File: config.mk
export PLATFORM = ihp-sg13g2
export DESIGN_NAME = b_powermonitor_scan_sequencer
export DESIGN_NICKNAME = d
export VERILOG_FILES = /design/src/rtl/b_powermonitor_scan_sequencer.sv
export SDC_FILE = /design/constraint.sdc
export NUM_CORES = 1
export LEC_CHECK = 0
export BUFFER_PORTS_ARGS = -buffer_cell sg13g2_buf_2
export CORE_ASPECT_RATIO = 1.1
export CORE_MARGIN = 20
export CORE_UTILIZATION = 40
export CTS_BUF_LIST = sg13g2_buf_8
export DETAILED_ROUTE_END_ITERATION = 8
export PLACE_DENSITY_LB_ADDON = 0.08
export SYNTH_ARGS = -nofsm -noshare
export SYNTH_HDL_FRONTEND = slang
export SYNTH_SLANG_ARGS = --single-unit
File: constraint.sdc
create_clock -name clock -period 1.7 [get_ports clock]
set_clock_uncertainty 0.1 [all_clocks]
set_input_delay 0.255 -clock clock [delete_from_list [all_inputs] [get_ports clock]]
set_output_delay 0.255 -clock clock [all_outputs]
set_load 0.01 [all_outputs]
File: src/rtl/b_powermonitor_scan_sequencer.sv
// Power Monitor ADC scan sequencer: steps the analog mux over the converter channels,
// fetches each channel's thresholds, triggers one conversion and grades the sample.
module b_powermonitor_scan_sequencer #(
    parameter int NumConverters = 8,
    parameter int DataWidth     = 12,
    parameter int SettleCycles  = 4,
    parameter int TimeoutCycles = 255
) (
    input  logic                   clock,
    input  logic                   reset_n,
    input  logic                   enable,
    input  logic                   clear_err,
    output logic [4:0]             chan_sel,
    output logic                   thr_rd,
    output logic [4:0]             thr_addr,
    input  logic [4*DataWidth-1:0] thr_data,
    output logic                   adc_soc,
    input  logic                   adc_done,
    input  logic [DataWidth-1:0]   adc_data,
    output logic [31:0]            pgood_bus,
    output logic                   warn,
    output logic                   fault,
    output logic                   eoc,
    output logic                   timeout_err
);

    localparam int SCW = (SettleCycles > 2) ? $clog2(SettleCycles) : 1;
    localparam logic [SCW-1:0] SettleLast  = SCW'(SettleCycles - 1);
    localparam logic [7:0]     TimeoutLast = 8'(TimeoutCycles - 1);
    localparam logic [4:0]     LastChan    = 5'(NumConverters - 1);

    typedef enum logic [2:0] {IDLE, SETTLE, CONVERT, WAIT, EVAL} state_t;

    state_t               state, state_next;
    logic [4:0]           chan, chan_next;
    logic [SCW-1:0]       settle_cnt, settle_cnt_next;
    logic [7:0]           wait_cnt, wait_cnt_next;
    logic                 capture_sample, timeout_hit, eval_last;
    logic [DataWidth-1:0] sample;
    logic [DataWidth-1:0] ov_fault_thr, ov_warn_thr, uv_warn_thr, uv_fault_thr;
    logic                 tmo_flag;
    logic                 fault_i, warn_i;
    logic [31:0]          warn_vec, fault_vec;
    logic [31:0]          pgood_next, warn_next, fault_next;

    always_comb begin
        state_next      = state;
        chan_next       = chan;
        settle_cnt_next = settle_cnt;
        wait_cnt_next   = wait_cnt;
        capture_sample  = 1'b0;
        timeout_hit     = 1'b0;
        eval_last       = 1'b0;
        case (state)
            IDLE: begin
                chan_next = 5'd0;
                if (enable) begin
                    state_next      = SETTLE;
                    settle_cnt_next = '0;
                end
            end
            SETTLE: begin
                if (settle_cnt == SettleLast) state_next = CONVERT;
                else settle_cnt_next = settle_cnt + SCW'(1);
            end
            CONVERT: begin
                wait_cnt_next = 8'd0;
                state_next    = WAIT;
            end
            WAIT: begin
                // A done strobe on the final allowed cycle still counts as a real sample
                if (adc_done) begin
                    capture_sample = 1'b1;
                    state_next     = EVAL;
                end else if (wait_cnt == TimeoutLast) begin
                    timeout_hit = 1'b1;
                    state_next  = EVAL;
                end else begin
                    wait_cnt_next = wait_cnt + 8'd1;
                end
            end
            EVAL: begin
                settle_cnt_next = '0;
                if (chan == LastChan) begin
                    eval_last  = 1'b1;
                    chan_next  = 5'd0;
                    state_next = enable ? SETTLE : IDLE;
                end else if (enable) begin
                    chan_next  = chan + 5'd1;
                    state_next = SETTLE;
                end else begin
                    chan_next  = 5'd0;
                    state_next = IDLE;
                end
            end
            default: state_next = IDLE;
        endcase
    end

    always_comb begin
        fault_i    = tmo_flag || (sample >= ov_fault_thr) || (sample <= uv_fault_thr);
        warn_i     = !fault_i && ((sample >= ov_warn_thr) || (sample <= uv_warn_thr));
        pgood_next = pgood_bus;
        warn_next  = warn_vec;
        fault_next = fault_vec;
        if (state == EVAL && 32'(chan) < NumConverters) begin
            pgood_next[chan] = !fault_i;
            warn_next[chan]  = warn_i;
            fault_next[chan] = fault_i;
        end
    end

    // Outputs are registered from the next-state decode so they line up with the state
    always_ff @(posedge clock or negedge reset_n) begin
        if (!reset_n) begin
            state        <= IDLE;
            chan         <= 5'd0;
            settle_cnt   <= '0;
            wait_cnt     <= 8'd0;
            chan_sel     <= 5'd0;
            thr_addr     <= 5'd0;
            thr_rd       <= 1'b0;
            adc_soc      <= 1'b0;
            eoc          <= 1'b0;
            pgood_bus    <= 32'd0;
            warn_vec     <= 32'd0;
            fault_vec    <= 32'd0;
            warn         <= 1'b0;
            fault        <= 1'b0;
            sample       <= '0;
            tmo_flag     <= 1'b0;
            ov_fault_thr <= '0;
            ov_warn_thr  <= '0;
            uv_warn_thr  <= '0;
            uv_fault_thr <= '0;
            timeout_err  <= 1'b0;
        end else begin
            state      <= state_next;
            chan       <= chan_next;
            settle_cnt <= settle_cnt_next;
            wait_cnt   <= wait_cnt_next;
            chan_sel   <= chan_next;
            thr_addr   <= chan_next;
            thr_rd     <= (state_next == SETTLE) && (state != SETTLE);
            adc_soc    <= (state_next == CONVERT);
            eoc        <= eval_last;
            pgood_bus  <= pgood_next;
            warn_vec   <= warn_next;
            fault_vec  <= fault_next;
            warn       <= |warn_next;
            fault      <= |fault_next;
            if (capture_sample) begin
                sample   <= adc_data;
                tmo_flag <= 1'b0;
            end else if (timeout_hit) begin
                tmo_flag <= 1'b1;
            end
            // RAM data arrives one cycle after the read strobe of the first settle cycle
            if (state == SETTLE && settle_cnt == SCW'(1))
                {ov_fault_thr, ov_warn_thr, uv_warn_thr, uv_fault_thr} <= thr_data;
            if (timeout_hit) timeout_err <= 1'b1;
            else if (clear_err) timeout_err <= 1'b0;
        end
    end

endmodule

**Yosys cells after proc, flatten, opt, wreduce, memory -nomap -nowiden**

Cells that the tools add are included.

- Bits in registers: 181
- Bits of input ports: 65
- Output and inout port bits: 48
- Logic and storage cells: 96

- Add/subtract/negate cells: 3
- Order comparisons: 7
- Equal/unequal tests: 15
- Muxes and demuxes: 33
- Reduce and logical (&&, ||, !) cells: 19

Operators by type and width:

| cell | number |
|---|---|
| 32-bit bitwise mux | 3 |
| 32-bit 2-to-1 mux | 2 |
| 32-bit OR reduction | 2 |
| 12-bit greater-or-equal comparator | 2 |
| 12-bit less-or-equal comparator | 2 |
| 8-bit 2-to-1 mux | 2 |
| 8-bit one-hot mux with 2 select lines | 1 |
| 3-bit one-hot mux with 5 select lines | 1 |
| 1-bit 2-to-1 mux | 13 |
| 3-bit 2-to-1 mux | 4 |
| 5-bit 2-to-1 mux | 2 |
| 5-bit one-hot mux with 2 select lines | 1 |
| 3-bit by 2-bit equality test with 1-bit output, second input constant | 3 |
| 8-bit by 1-bit adder with 8-bit output, second input constant | 1 |
| 8-bit equality test, second input constant | 1 |
| 2-bit inequality test, second input constant | 4 |
| 2-bit nonzero test | 4 |
| 3-bit by 1-bit equality test with 1-bit output, second input constant | 2 |
| 5-bit by 6-bit less-than comparator with 1-bit output, second input constant | 1 |
| 2-bit one-hot mux with 3 select lines | 1 |
| 3-bit AND reduction | 2 |
| 5-bit by 1-bit adder with 5-bit output, second input constant | 1 |
| 1-bit demux with 5-bit select | 1 |
| 5-bit by 3-bit equality test with 1-bit output, second input constant | 1 |
| 13 further kinds | 20 |

**Longest topological paths before layout**

Gate-level depths: netlist of the first run.

- Depth after elaboration: 8
- Gate-level depth with buffers: 12

**Least setup slack after synthesis of the first run**

No wires, ideal clock.

- Path type: reg2reg
- Start: register sample[4]
- End: register warn_vec[5]
- Library setup time: 0.132 ns
- Arrival time: 1.283 ns
- Slack: 0.185 ns
- Cell stages (with the launch flop): 13
- Path buffers: 3
- Cell sequence: dfrbpq_1 > buf_16 > nand2b_2 > a221oi_1 > or4_1 > nand4_1 > a21oi_1 > o21ai_1 > nand3b_1 > buf_4 > nand2b_1 > buf_4 > o21ai_1

- Longest elaborated chain between the ends: 7
- Elaborated cells on any way between the ends: 11

RTL lines:

| element | line | source |
|---|---|---|
| start, declared | 39 | `logic [DataWidth-1:0] sample;` |
| start signal, assigned | 153 | `sample <= adc_data;` |
| 12-bit greater-or-equal comparator | 101 | `fault_i = tmo_flag \|\| (sample >= ov_fault_thr) \|\| (sample <= uv_fault_thr);` |
| 1-bit logical OR (2 in series) | 101 |  |
| 1-bit logical NOT | 102 | `warn_i = !fault_i && ((sample >= ov_warn_thr) \|\| (sample <= uv_warn_thr));` |
| 1-bit logical AND * | 102 |  |
| 32-bit bitwise mux * | 108 | `warn_next[chan] = warn_i;` |
| 32-bit 2-to-1 mux * | 106 | `if (state == EVAL && 32'(chan) < NumConverters) begin` |
| named net warn_next[5] | 44 | `logic [31:0] pgood_next, warn_next, fault_next;` |
| end signal, assigned | 148 | `warn_vec <= warn_next;` |
| end, declared | 43 | `logic [31:0] warn_vec, fault_vec;` |

Mark *: on every way through the listed nets, which the timed path passes. The rest lies on a longest branch.
A chain may end at the register's enable or synchronous reset.

**Worst setup path in the final report of the first run**

- Start: register sample[11]
- End: register warn_vec[5]

The elaborated chain is that of the path after synthesis.

==> results of run 1 <==
==> power breakdown <==
group | switching, mW | internal (mW)
clock | 0.616 | 0.735
combinational | 1.55 | 1.60
sequential | 0.480 | 4.68
==> worst max-delay path by stage <==
stage                           startpoint                       end  slack [ns]  cells after the start
finish              sample[11]$_DFFE_PN0P_     warn_vec[5]$_DFF_PN0_        0.06                     10
global route         sample[1]$_DFFE_PN0P_     warn_vec[5]$_DFF_PN0_        -0.1                     10
CTS                  sample[0]$_DFFE_PN0P_  pgood_bus[0]$_DFFE_PN0P_       0.004                     11
detailed placement   sample[4]$_DFFE_PN0P_  pgood_bus[0]$_DFFE_PN0P_       0.005                     11
global placement     sample[1]$_DFFE_PN0P_  pgood_bus[0]$_DFFE_PN0P_        0.03                     12
floorplan            sample[4]$_DFFE_PN0P_     warn_vec[5]$_DFF_PN0_        0.18                     12
==> layout by cell type (no fill, tap or decap), types with 4 or more instances in the layout <==
cell and count:
sg13g2_nand2_1 54, sg13g2_mux2_1 48, sg13g2_tielo 24, sg13g2_xnor2_1 4, sg13g2_or4_1 4, sg13g2_buf_2 105
sg13g2_inv_1 33, sg13g2_nor4_2 4, sg13g2_nor2_2 6, sg13g2_a21o_1 10, sg13g2_nand3b_1 6, sg13g2_a221oi_1 9
sg13g2_inv_2 4, sg13g2_nor2b_1 18, sg13g2_xor2_1 8, sg13g2_nor3_1 12, sg13g2_dfrbpq_1 99, sg13g2_dfrbpq_2 10
sg13g2_and3_1 5, sg13g2_a22oi_1 6, sg13g2_nand2b_1 31, sg13g2_a21oi_1 27, sg13g2_and4_1 4, sg13g2_buf_1 74
sg13g2_nor2_1 29, sg13g2_buf_8 20, sg13g2_nand4_1 7, sg13g2_nand3_1 19, sg13g2_o21ai_1 78
==> final cells by class <==
cell class	count	area share [%]
flip-flops and latches	109	44.6
clock inverters	3	0.136
repair buffers	184	13.2
clock buffers	17	3.34
multi-input cells	400	35.5
inverters	35	1.69
tie cells	24	1.45
==> registers in the layout (all words and copies together) (netlist names), 2 cells and up <==
register,count
wait_cnt,8
uv_fault_thr,12
settle_cnt,2
pgood_bus,8
fault_vec,8
sample,12
uv_warn_thr,12
chan,5
ov_warn_thr,12
ov_fault_thr,12
state,3
warn_vec,8
==> worst register-to-register path: stages (launching register included) <==
cell and delay [ns]:
sg13g2_dfrbpq_1 0.24, sg13g2_inv_4 0.04, sg13g2_nor2_1 0.05, sg13g2_or4_1 0.22
sg13g2_nor4_2 0.14, sg13g2_a21o_1 0.14, sg13g2_o21ai_1 0.06, sg13g2_nand3b_1 0.13
sg13g2_nand2b_1 0.16, sg13g2_buf_2 0.12, sg13g2_o21ai_1 0.09
==> through the flow <==
step | setup WS [ns] | instances | total power, mW | hold WS [ns] | setup TNS, ns
final | 0.0648 | 772 | 9.66 | 0.0767 | 0
after global routing | -0.100 | 772 | 10.2 | 0.0455 | -0.877
after CTS | 0.00408 | 766 | 9.50 | 0.0611 | 0
after detailed placement | 0.00527 | 746 | 8.13 | 0.184 | 0
after global placement | 0.0349 | 745 | 8.07 | 0.174 | 0
after floorplan | 0.185 | 633 | 7.49 | 0.160 | 0
==> cell families after synthesis <==
kind of cell	synth area share, %
AO/OA/AOI/OAI	12.2
XOR/XNOR	1.67
buffers and inverters	8.29
flip-flops	51.2
multiplexers	8.35
other	0.0695
AND/OR/NAND/NOR	18.2
==> repair_timing <==
item	in CTS	in global routing
hold buffers	0	0
pin swaps	1	19
setup buffers	0	6
gates resized for setup	2	25
hold endpoints to repair	0	0
setup endpoints to repair	1	32
==> layer usage <==
layer   vias to the layer above  share of wire [%]  GRT usage [%]  routed length [um]
Metal3                       59                 45           11.2                9300
Metal4                        0                1.5         0.0107                 297
Metal5                        -                  0              0                   0
Metal2                     2015                 53           16.6               10900
Metal1                     2454                  -              -                   -
==> results by group, run 1 <==
Setup path
  – Number of cells on the worst reg-to-reg path: 10
  – Worst R2R End: warn_vec[5]$_DFF_PN0_
  – CP Capture Type: flop
  – Total buffers and inverters traversed by the critical path: 2
  – Worst setup SP type: flop
  – Critical path arrival: between 1.5 and 2 ns
  – Source of the worst register-to-register timing path: sample[11]$_DFFE_PN0P_
  – Kind of cell adding the most delay to the critical path: simple AND/OR/NAND/NOR gates
  – Most common cell type on the critical path: sg13g2_o21ai_1
  – Series of cell instances along the critical path: inv_4 -> nor2_1 -> or4_1 -> nor4_2 -> a21o_1 -> o21ai_1 -> nand3b_1 -> nand2b_1 -> buf_2 -> o21ai_1
  – Worst EP required: between 1.5 and 2 ns
  – Cell with the largest stage delay on the worst path: sg13g2_dfrbpq_1
  – Register-to-register path setup slack: between 0.06 and 0.07 ns
  – Largest stage delay on the critical path: 0.24 ns
  – Largest driver fanout on the critical path: 4
  – Category of the critical setup timing path: flop to flop

Min path
  – Source of the worst hold timing path: adc_data[2]
  – Hold crit path type: input pin to flop
  – Worst min-delay path endpoint: sample[2]$_DFFE_PN0P_
  – Min-Delay Path Depth: 3

Cells and area
  – Sequential cell area in the final layout: between 5000 and 6000 sq um
  – Multi-input gate area: 4270 sq um
  – Fin util: a little under half
  – Final std cell area, no fill: ~12000 sq um
  – Antenna diode instance count: 0
  – Layout cell share with drive strength beyond 1: 20.5%
  – Number of fillers in the final layout: roughly 1600
  – P&R area growth vs syn: 15.1%
  – Number of nets in the finished design: 836

Clock tree
  – Clock tree from TritonCTS: done
  – TritonCTS Buffers: 17
  – Clock sink count: around 110
  – Clock Path Buffers: 2
  – Root buffer cell: sg13g2_buf_8
  – Clk pin slew, worst setup/hold paths: 0.04 ns
  – Number of levels the H-tree was split into: 4
  – Skew-Pair Late Insertion Delay: 0.24 ns

Timing
  – Final worst path period share: a little over nine tenths
  – Total count of max-transition violations in the final report: 0
  – Number of max-fanout violations in the final report: 1
  – Max Freq: ~610 MHz
  – Transition time at the pin with the least slew margin: 0.235 ns
  – Setup repair after global routing missed its margin: yes
  – Final number of setup-violating endpoints: 0
  – Headroom to the max-slew limit: roughly nine tenths
  – Final Hold Viols: 0
  – Minimum period implied by the final worst setup slack: between 1.5 and 2 ns

Floorplan
  – Die Height: ~210 um
  – DIE WIDTH: a little under 200 um
  – Die area: around 40000 sq um
  – Number of I/O pins: 113
  – Core Rows: 44
  – Area of the core: around 26000 sq um
  – Effective utilization at floorplan: between 40% and 50%
  – Inserted tap cell count: 0

Yosys
  – Top post-synthesis cells by area: sg13g2_dfrbpq_1 51%, sg13g2_mux2_1 8.3%, sg13g2_o21ai_1 6.8%
  – Share of the yosys chip area belonging to registers: about half
  – Cells after synthesis: between 600 and 700
  – Cell Area, Synth: ~10000 sq um
  – Unique masters post-synth: 39
  – Main flop type after synthesis: sg13g2_dfrbpq_1
  – Area share of the largest cell type after synthesis: between 50% and 60%
  – Synth area leader: sg13g2_dfrbpq_1
  – Synth Register Bits: 109
  – Synth top cells by count: 109 x sg13g2_dfrbpq_1, 78 x sg13g2_o21ai_1, 54 x sg13g2_nand2_1, 48 x sg13g2_mux2_1, 47 x sg13g2_buf_1
  – Syn_area_per_cell: ~17 sq um
  – Most repeated cell in the gate-level netlist after synthesis: sg13g2_dfrbpq_1
  – Warnings, synthesis: 1

Place
  – Routability congestion estimate: approximately 0.56
  – Final HPWL from detailed placement: 16500 um
  – Input/output buffers: 88
  – Post-Place Cell Area: around 11000 sq um

Global routing
  – Number of global-route vias before repair: 4886
  – Maximum number of pins on one net before global-route repair: 17
  – Antenna violations before repair: 0
  – Grt ovf: 0
  – Global-route wire length before repair: between 30000 and 40000 um
  – Gr usage total: 6.84%

Status
  – Failing checks: max-fanout violations
  – Status: finished, violations left

Routing
  – Remaining routing DRC violations: 0
  – Average via count per standard cell: ~5.9
  – Antenna-violating nets left: 0
  – Wire length after detailed routing: a little over 20000 um
  – Pre-antenna DRT Iters: 4
  – DR WL/cell: 26.5 um
  – Via count: about 4500
  – Count of routing violations after the opening detailed-route iteration: about 150

Run
  – Max-Cap Viols: 0

Power
  – Total power density per cell area: between 800 and 900 nW/um^2
  – Leakage power: between 900 and 1000 nW
  – IR drop worst, VDD: ~8000 uV
No activity file was read; power rests on OpenSTA's default activity.
==> inputs of run 2 (changes only) <==
--- a/config.mk
+++ b/config.mk
@@ -11,7 +11,7 @@
 export CORE_UTILIZATION = 40
 export CTS_BUF_LIST = sg13g2_buf_8
 export DETAILED_ROUTE_END_ITERATION = 8
-export PLACE_DENSITY_LB_ADDON = 0.08
+export PLACE_DENSITY = 0.66
 export SYNTH_ARGS = -nofsm -noshare
 export SYNTH_HDL_FRONTEND = slang
 export SYNTH_SLANG_ARGS = --single-unit
==> run 2 against run 1 <==
  * The flow still finishes with violations (max-fanout violations)
  * Fmax rose by 1.2%
  * Global-route usage hardly changed
  * Power is 0.98% higher
  * Core utilization up 0.21 points
  * Sequential power hardly changed
  * Sequential share of layout area down 0.22 points
  * Highest routed layer unchanged
==> results by group, run 2 (synthesis gave the netlist of run 1 again) <==
Global routing
  – Global-route wire length before repair: about 32000 um
  – Grt ovf: 0
  – Gr usage total: under 10%
  – Number of global-route vias before repair: between 4000 and 5000
  – Maximum number of pins on one net before global-route repair: 17
  – Antenna violations before repair: 0

Routing
  – Via count: about 4700
  – Pre-antenna DRT Iters: 4
  – WL Metal4: ~330 um
  – Wire length after detailed routing: 20400 um
  – Count of routing violations after the opening detailed-route iteration: 200
  – Remaining routing DRC violations: 0
  – Sum of Metal3 wire segment lengths after detailed routing: between 9000 and 10000 um
  – DR WL/cell: around 27 um
  – Post-route Metal2 wirelength: roughly 11000 um
  – Average via count per standard cell: approximately 6.1
  – Antenna-violating nets left: 0

Setup path
  – CP Capture Type: flop
  – Worst EP required: ~1.7 ns
  – Worst setup SP type: flop
  – Critical path arrival: 1.62 ns
  – Largest driver fanout on the critical path: 8
  – Category of the critical setup timing path: flop to flop

Cells and area
  – Most frequent cells in the layout: 100 x sg13g2_dfrbpq_1, 94 x sg13g2_buf_2, 78 x sg13g2_o21ai_1
  – Final std cell area, no fill: approximately 12000 sq um
  – Antenna diode instance count: 0
  – Layout cell share with drive strength beyond 1: between 20% and 30%
  – Number of nets in the finished design: roughly 830
  – P&R area growth vs syn: 15.6%
  – Most common cell after layout, fill and taps aside: sg13g2_dfrbpq_1

Clock tree
  – Clock sink count: 109
  – Clk pin slew, worst setup/hold paths: ~0.030 ns
  – TritonCTS Buffers: 17
  – Clock tree from TritonCTS: done
  – Skew-Pair Late Insertion Delay: roughly 0.23 ns
  – Clock Path Buffers: 2
  – Root buffer cell: sg13g2_buf_8
  – Number of levels the H-tree was split into: 4

Floorplan
  – Inserted tap cell count: 0
  – Number of I/O pins: ~110
  – Effective utilization at floorplan: about two fifths
  – Die area: 40600 sq um
  – DIE WIDTH: 194 um
  – Area of the core: 25500 sq um
  – Core Rows: between 40 and 50
  – Die Height: 209 um

Power
  – Total design power: around 10 mW
  – Sw Ratio: 27.6%
  – Internal portion of total power: 7.07 mW
  – Leakage power: 912 nW
  – IR drop worst, VDD: 7980 uV
  – Relative contribution of combinational cells to total power: ~33%
  – Clock power share: 13.7%
  – Power dissipated by switching net loads: between 2 and 3 mW
  – Reg power frac: approximately 53%
  – Total power density per cell area: 809 nW/um^2

Timing
  – Max Freq: a little over 600 MHz
  – Final Hold Viols: 0
  – Final setup slack of the worst path: approximately 0.084 ns
  – Setup repair after global routing missed its margin: yes
  – Headroom to the max-slew limit: 87.9%
  – Transition time at the pin with the least slew margin: about 0.30 ns
  – Final worst path period share: 95.1%
  – Final number of setup-violating endpoints: 0
  – Minimum period implied by the final worst setup slack: ~1.6 ns
  – Worst hold slack: between 0.08 and 0.09 ns
  – Total count of max-transition violations in the final report: 0
  – Number of max-fanout violations in the final report: 1
  – Total negative setup slack: 0 ns

Run
  – Max-Cap Viols: 0

Min path
  – Hold crit path type: input pin to flop

Status
  – Status: finished, violations left
  – Failing checks: max-fanout violations

Place
  – Setup slack at placement: approximately 0.027 ns
  – Routability congestion estimate: between 0.5 and 0.6
  – Input/output buffers: 88
  – Final HPWL from detailed placement: 16400 um
  – Post-Place Cell Area: about 11000 sq um
[run 2: layout make-up]
class                           count  area, sq um
Fill cell                        1499        13500
Sequential cell                   109         5360
Multi-Input combinational cell    400         4280
Timing Repair Buffer              179         1630
Clock buffer                       17          401
Inverter                           35          203
Tie cell                           24          174
Clock inverter                      3         16.3
[run 2: timing repair]
item                       in CTS  in global routing
setup endpoints to repair       1                 26
pin swaps                       1                 15
hold buffers                    0                  0
setup buffers                   0                 10
gates cloned                    0                  0
gates resized for setup         1                 25
[run 2: through the flow]
| stage | std cells | utilization, % |
|---|---|---|
| final | 767 | 47.2 |
| after global routing | 767 | 47.2 |
| after CTS | 757 | 46.5 |
| after detailed placement | 737 | 44.9 |
| after global placement | 737 | 44.9 |
| after floorplan | 633 | - |
[run 2: path summary, 6_finish.rpt]
path / from / to / slack (ns) / cells after the start
setup reg to reg: sample[1]$_DFFE_PN0P_ / fault$_DFF_PN0_ / 0.08 / 12
hold / removal: thr_data[20] / uv_warn_thr[8]$_DFFE_PN0P_ / 0.08 / 3
setup / recovery: sample[1]$_DFFE_PN0P_ / fault$_DFF_PN0_ / 0.08 / 12
hold reg to reg: warn_vec[5]$_DFF_PN0_ / warn_vec[5]$_DFF_PN0_ / 0.18 / 2
max in group asynchronous: reset_n / pgood_bus[0]$_DFFE_PN0P_ / 0.83 / 3
min in group asynchronous: reset_n / uv_fault_thr[10]$_DFFE_PN0P_ / 0.29 / 2
[run 2: worst max-delay path, cell delays in order, from the launching register on]
cell	delay, ns
sg13g2_dfrbpq_2	0.21
sg13g2_nand2b_1	0.06
sg13g2_a221oi_1	0.18
sg13g2_buf_1	0.11
sg13g2_o21ai_1	0.06
sg13g2_o21ai_1	0.07
sg13g2_a21o_1	0.14
sg13g2_o21ai_1	0.06
sg13g2_nand3b_1	0.13
sg13g2_buf_4	0.12
sg13g2_buf_1	0.07
sg13g2_o21ai_1	0.10
sg13g2_nand3_1	0.08
[run 2: layer usage]
| layer | GRT usage [%] | part of all wire (%) |
|---|---|---|
| Metal5 | 0 | 0 |
| Metal4 | 0.0535 | 1.6 |
| Metal2 | 16.9 | 54 |
| Metal3 | 10.9 | 44 |
[run 2: power groups by stage]
stage          Clock [mW]  Sequential (mW)  Combinational (mW)
3_3_place_gp            0             5.18                2.91
4_1_cts              1.37             5.18                3.00
5_1_grt              1.46             5.28                3.53
2_1_floorplan           0             5.00                2.49
6_report             1.34             5.19                3.23
3_5_place_dp            0             5.21                2.98
==> inputs of run 3 (changes only) <==
--- a/config.mk
+++ b/config.mk
@@ -12,6 +12,7 @@
 export CTS_BUF_LIST = sg13g2_buf_8
 export DETAILED_ROUTE_END_ITERATION = 8
 export PLACE_DENSITY = 0.66
+export SETUP_SLACK_MARGIN = 0.15
 export SYNTH_ARGS = -nofsm -noshare
 export SYNTH_HDL_FRONTEND = slang
 export SYNTH_SLANG_ARGS = --single-unit
==> run 3 against run 2 <==
  * The run still ends with max-fanout violations unresolved
  * Non-clock buffer count grew 8
  * Fmax fell by 2.1%
  * Sequential share of layout area is 0.31 points lower
  * Flip-flop and latch count unchanged
  * Setup slack got worse by 0.035 ns
  * Critical path depth down 1
  * Sequential power about the same
  * Power grew 1.4%
  * Global-route usage about the same
  * Final cell count rose by 1.0%
  * Critical endpoint is now warn_vec[2]$_DFF_PN0_
  * Highest routed layer unchanged
==> results by group, run 3 (synthesis gave the netlist of run 1 again) <==
Global routing
  – Maximum number of pins on one net before global-route repair: 17
  – Number of global-route vias before repair: about 5000
  – Gr usage total: 6.86%
  – Grt ovf: 0
  – Antenna violations before repair: 0
  – Global-route wire length before repair: about 32000 um

Routing
  – Wire length after detailed routing: approximately 21000 um
  – Average via count per standard cell: approximately 6
  – WL Metal4: 549 um
  – Antenna-violating nets left: 0
  – Sum of Metal3 wire segment lengths after detailed routing: ~9000 um
  – Post-route Metal2 wirelength: 10900 um
  – Remaining routing DRC violations: 0
  – DR WL/cell: ~27 um
  – Count of routing violations after the opening detailed-route iteration: about 220
  – Pre-antenna DRT Iters: 4
  – Via count: between 4000 and 5000

Clock tree
  – Root buffer cell: sg13g2_buf_8
  – Clk pin slew, worst setup/hold paths: 0.03 ns
  – TritonCTS Buffers: 17
  – Clock tree from TritonCTS: done
  – Skew-Pair Late Insertion Delay: between 0.2 and 0.25 ns
  – Clock sink count: around 110
  – Number of buffers added to fix hold violations after cts: 0
  – Number of levels the H-tree was split into: 4
  – Clock Path Buffers: 2

Setup path
  – Worst EP required: 1.71 ns
  – First element of the critical path: sample[1]$_DFFE_PN0P_
  – Source of the worst register-to-register timing path: sample[1]$_DFFE_PN0P_
  – Worst setup SP type: flop
  – Number of cells on the worst reg-to-reg path: 11
  – Endpoint of the worst setup timing path: warn_vec[2]$_DFF_PN0_
  – CP Capture Type: flop
  – Register-to-register path setup slack: between 0.04 and 0.05 ns
  – Worst R2R End: warn_vec[2]$_DFF_PN0_
  – Category of the critical setup timing path: flop to flop
  – Critical path arrival: 1.66 ns
  – Largest driver fanout on the critical path: 8

Min path
  – Hold crit path type: input pin to flop
  – Min-Delay Path Depth: 3

Place
  – Post-Place Cell Area: 11500 sq um
  – Final HPWL from detailed placement: ~16000 um
  – Input/output buffers: between 80 and 90
  – Routability congestion estimate: ~0.53

Timing
  – Final Hold Viols: 0
  – Final worst path period share: a little over nine tenths
  – Headroom to the max-slew limit: between 80 and 90%
  – Minimum period implied by the final worst setup slack: ~1.7 ns
  – Max Freq: 606 MHz
  – Final number of setup-violating endpoints: 0
  – Worst hold slack: between 0.08 and 0.09 ns
  – Total count of max-transition violations in the final report: 0
  – Number of max-fanout violations in the final report: 1
  – Transition time at the pin with the least slew margin: 0.253 ns
  – Setup repair after global routing missed its margin: yes

Power
  – Total design power: ~10 mW
  – IR drop worst, VDD: 9360 uV
  – Leakage power: around 900 nW
  – Total power density per cell area: around 800 nW/um^2

Cells and area
  – Most common cell after layout, fill and taps aside: sg13g2_buf_2
  – Final std cell area, no fill: 12200 sq um
  – Antenna diode instance count: 0
  – Most frequent cells in the layout: 98 x sg13g2_buf_2, 97 x sg13g2_dfrbpq_1, 78 x sg13g2_o21ai_1
  – Number of nets in the finished design: about 840
  – P&R area growth vs syn: 16.5%
  – Layout cell share with drive strength beyond 1: 21.7%

Floorplan
  – Number of I/O pins: ~110
  – DIE WIDTH: just under 200 um
  – Effective utilization at floorplan: around 41%
  – Inserted tap cell count: 0
  – Die Height: 209 um
  – Die area: between 40000 and 50000 sq um
  – Area of the core: around 26000 sq um
  – Core Rows: 44

Run
  – Max-Cap Viols: 0

Status
  – Failing checks: max-fanout violations
  – Status: finished, violations left
[run 3: cell types whose count changed in the layout (fill, tap and decap cells not counted), sizes merged]
cell and delta:
buf +8
[run 3: final cells by class]
type | instances | area, sq um
sequential | 109 | 5360
clock inverter | 3 | 16.3
inverter | 35 | 203
timing repair buffer | 187 | 1710
fill | 1496 | 13400
tie | 24 | 174
clock buffer | 17 | 401
multi-input combinational | 400 | 4290
[run 3: through the flow]
step | setup slack (ns) | setup TNS (ns) | util (%) | cells
2_1_floorplan | 0.185 | 0 | - | 633
3_3_place_gp | 0.0836 | 0 | 44.9 | 737
3_5_place_dp | 0.0269 | 0 | 44.9 | 737
4_1_cts | 0.0917 | 0 | 47.1 | 766
5_1_grt | -0.0813 | -0.670 | 47.6 | 775
6_report | 0.0494 | 0 | 47.6 | 775
[run 3: worst min path at each step]
stage	start	endpoint	slack, ns
finish	thr_data[20]	uv_warn_thr[8]$_DFFE_PN0P_	0.08
global route	thr_data[20]	uv_warn_thr[8]$_DFFE_PN0P_	0.06
CTS	thr_data[20]	uv_warn_thr[8]$_DFFE_PN0P_	0.07
detailed placement	pgood_bus[4]$_DFFE_PN0P_	pgood_bus[4]$_DFFE_PN0P_	0.18
global placement	warn_vec[5]$_DFF_PN0_	warn_vec[5]$_DFF_PN0_	0.18
floorplan	warn_vec[5]$_DFF_PN0_	warn_vec[5]$_DFF_PN0_	0.16
[run 3: power breakdown]
part           internal [mW]  total, mW  switching (mW)
registers               4.69       5.20           0.507
logic                   1.75       3.36            1.61
clock network          0.735       1.34           0.601
[run 3: critical path, stage by stage, from the launching register on]
cell and delay [ns]:
sg13g2_dfrbpq_2 0.20, sg13g2_buf_1 0.09, sg13g2_nand2b_1 0.08, sg13g2_a221oi_1 0.19, sg13g2_o21ai_1 0.09, sg13g2_a221oi_1 0.20
sg13g2_o21ai_1 0.10, sg13g2_a221oi_1 0.14, sg13g2_o21ai_1 0.12, sg13g2_nand2b_2 0.06, sg13g2_buf_8 0.09, sg13g2_o21ai_1 0.06
[run 3: metal layers]
metal   vias up  global-route usage, %  part of all wire [%]
Metal5        -                      0                     0
Metal4        0                 0.0642                   2.7
Metal3       93                   11.0                    44
Metal2     2129                   16.9                    53
Metal1     2461                      -                     -
[run 3: timing repair]
| item | 4_1_cts | 5_1_grt |
|---|---|---|
| setup buffers | 9 | 9 |
| resized for setup | 23 | 14 |
| endpoints found under the setup margin | 26 | 65 |
| pin swaps | 17 | 15 |
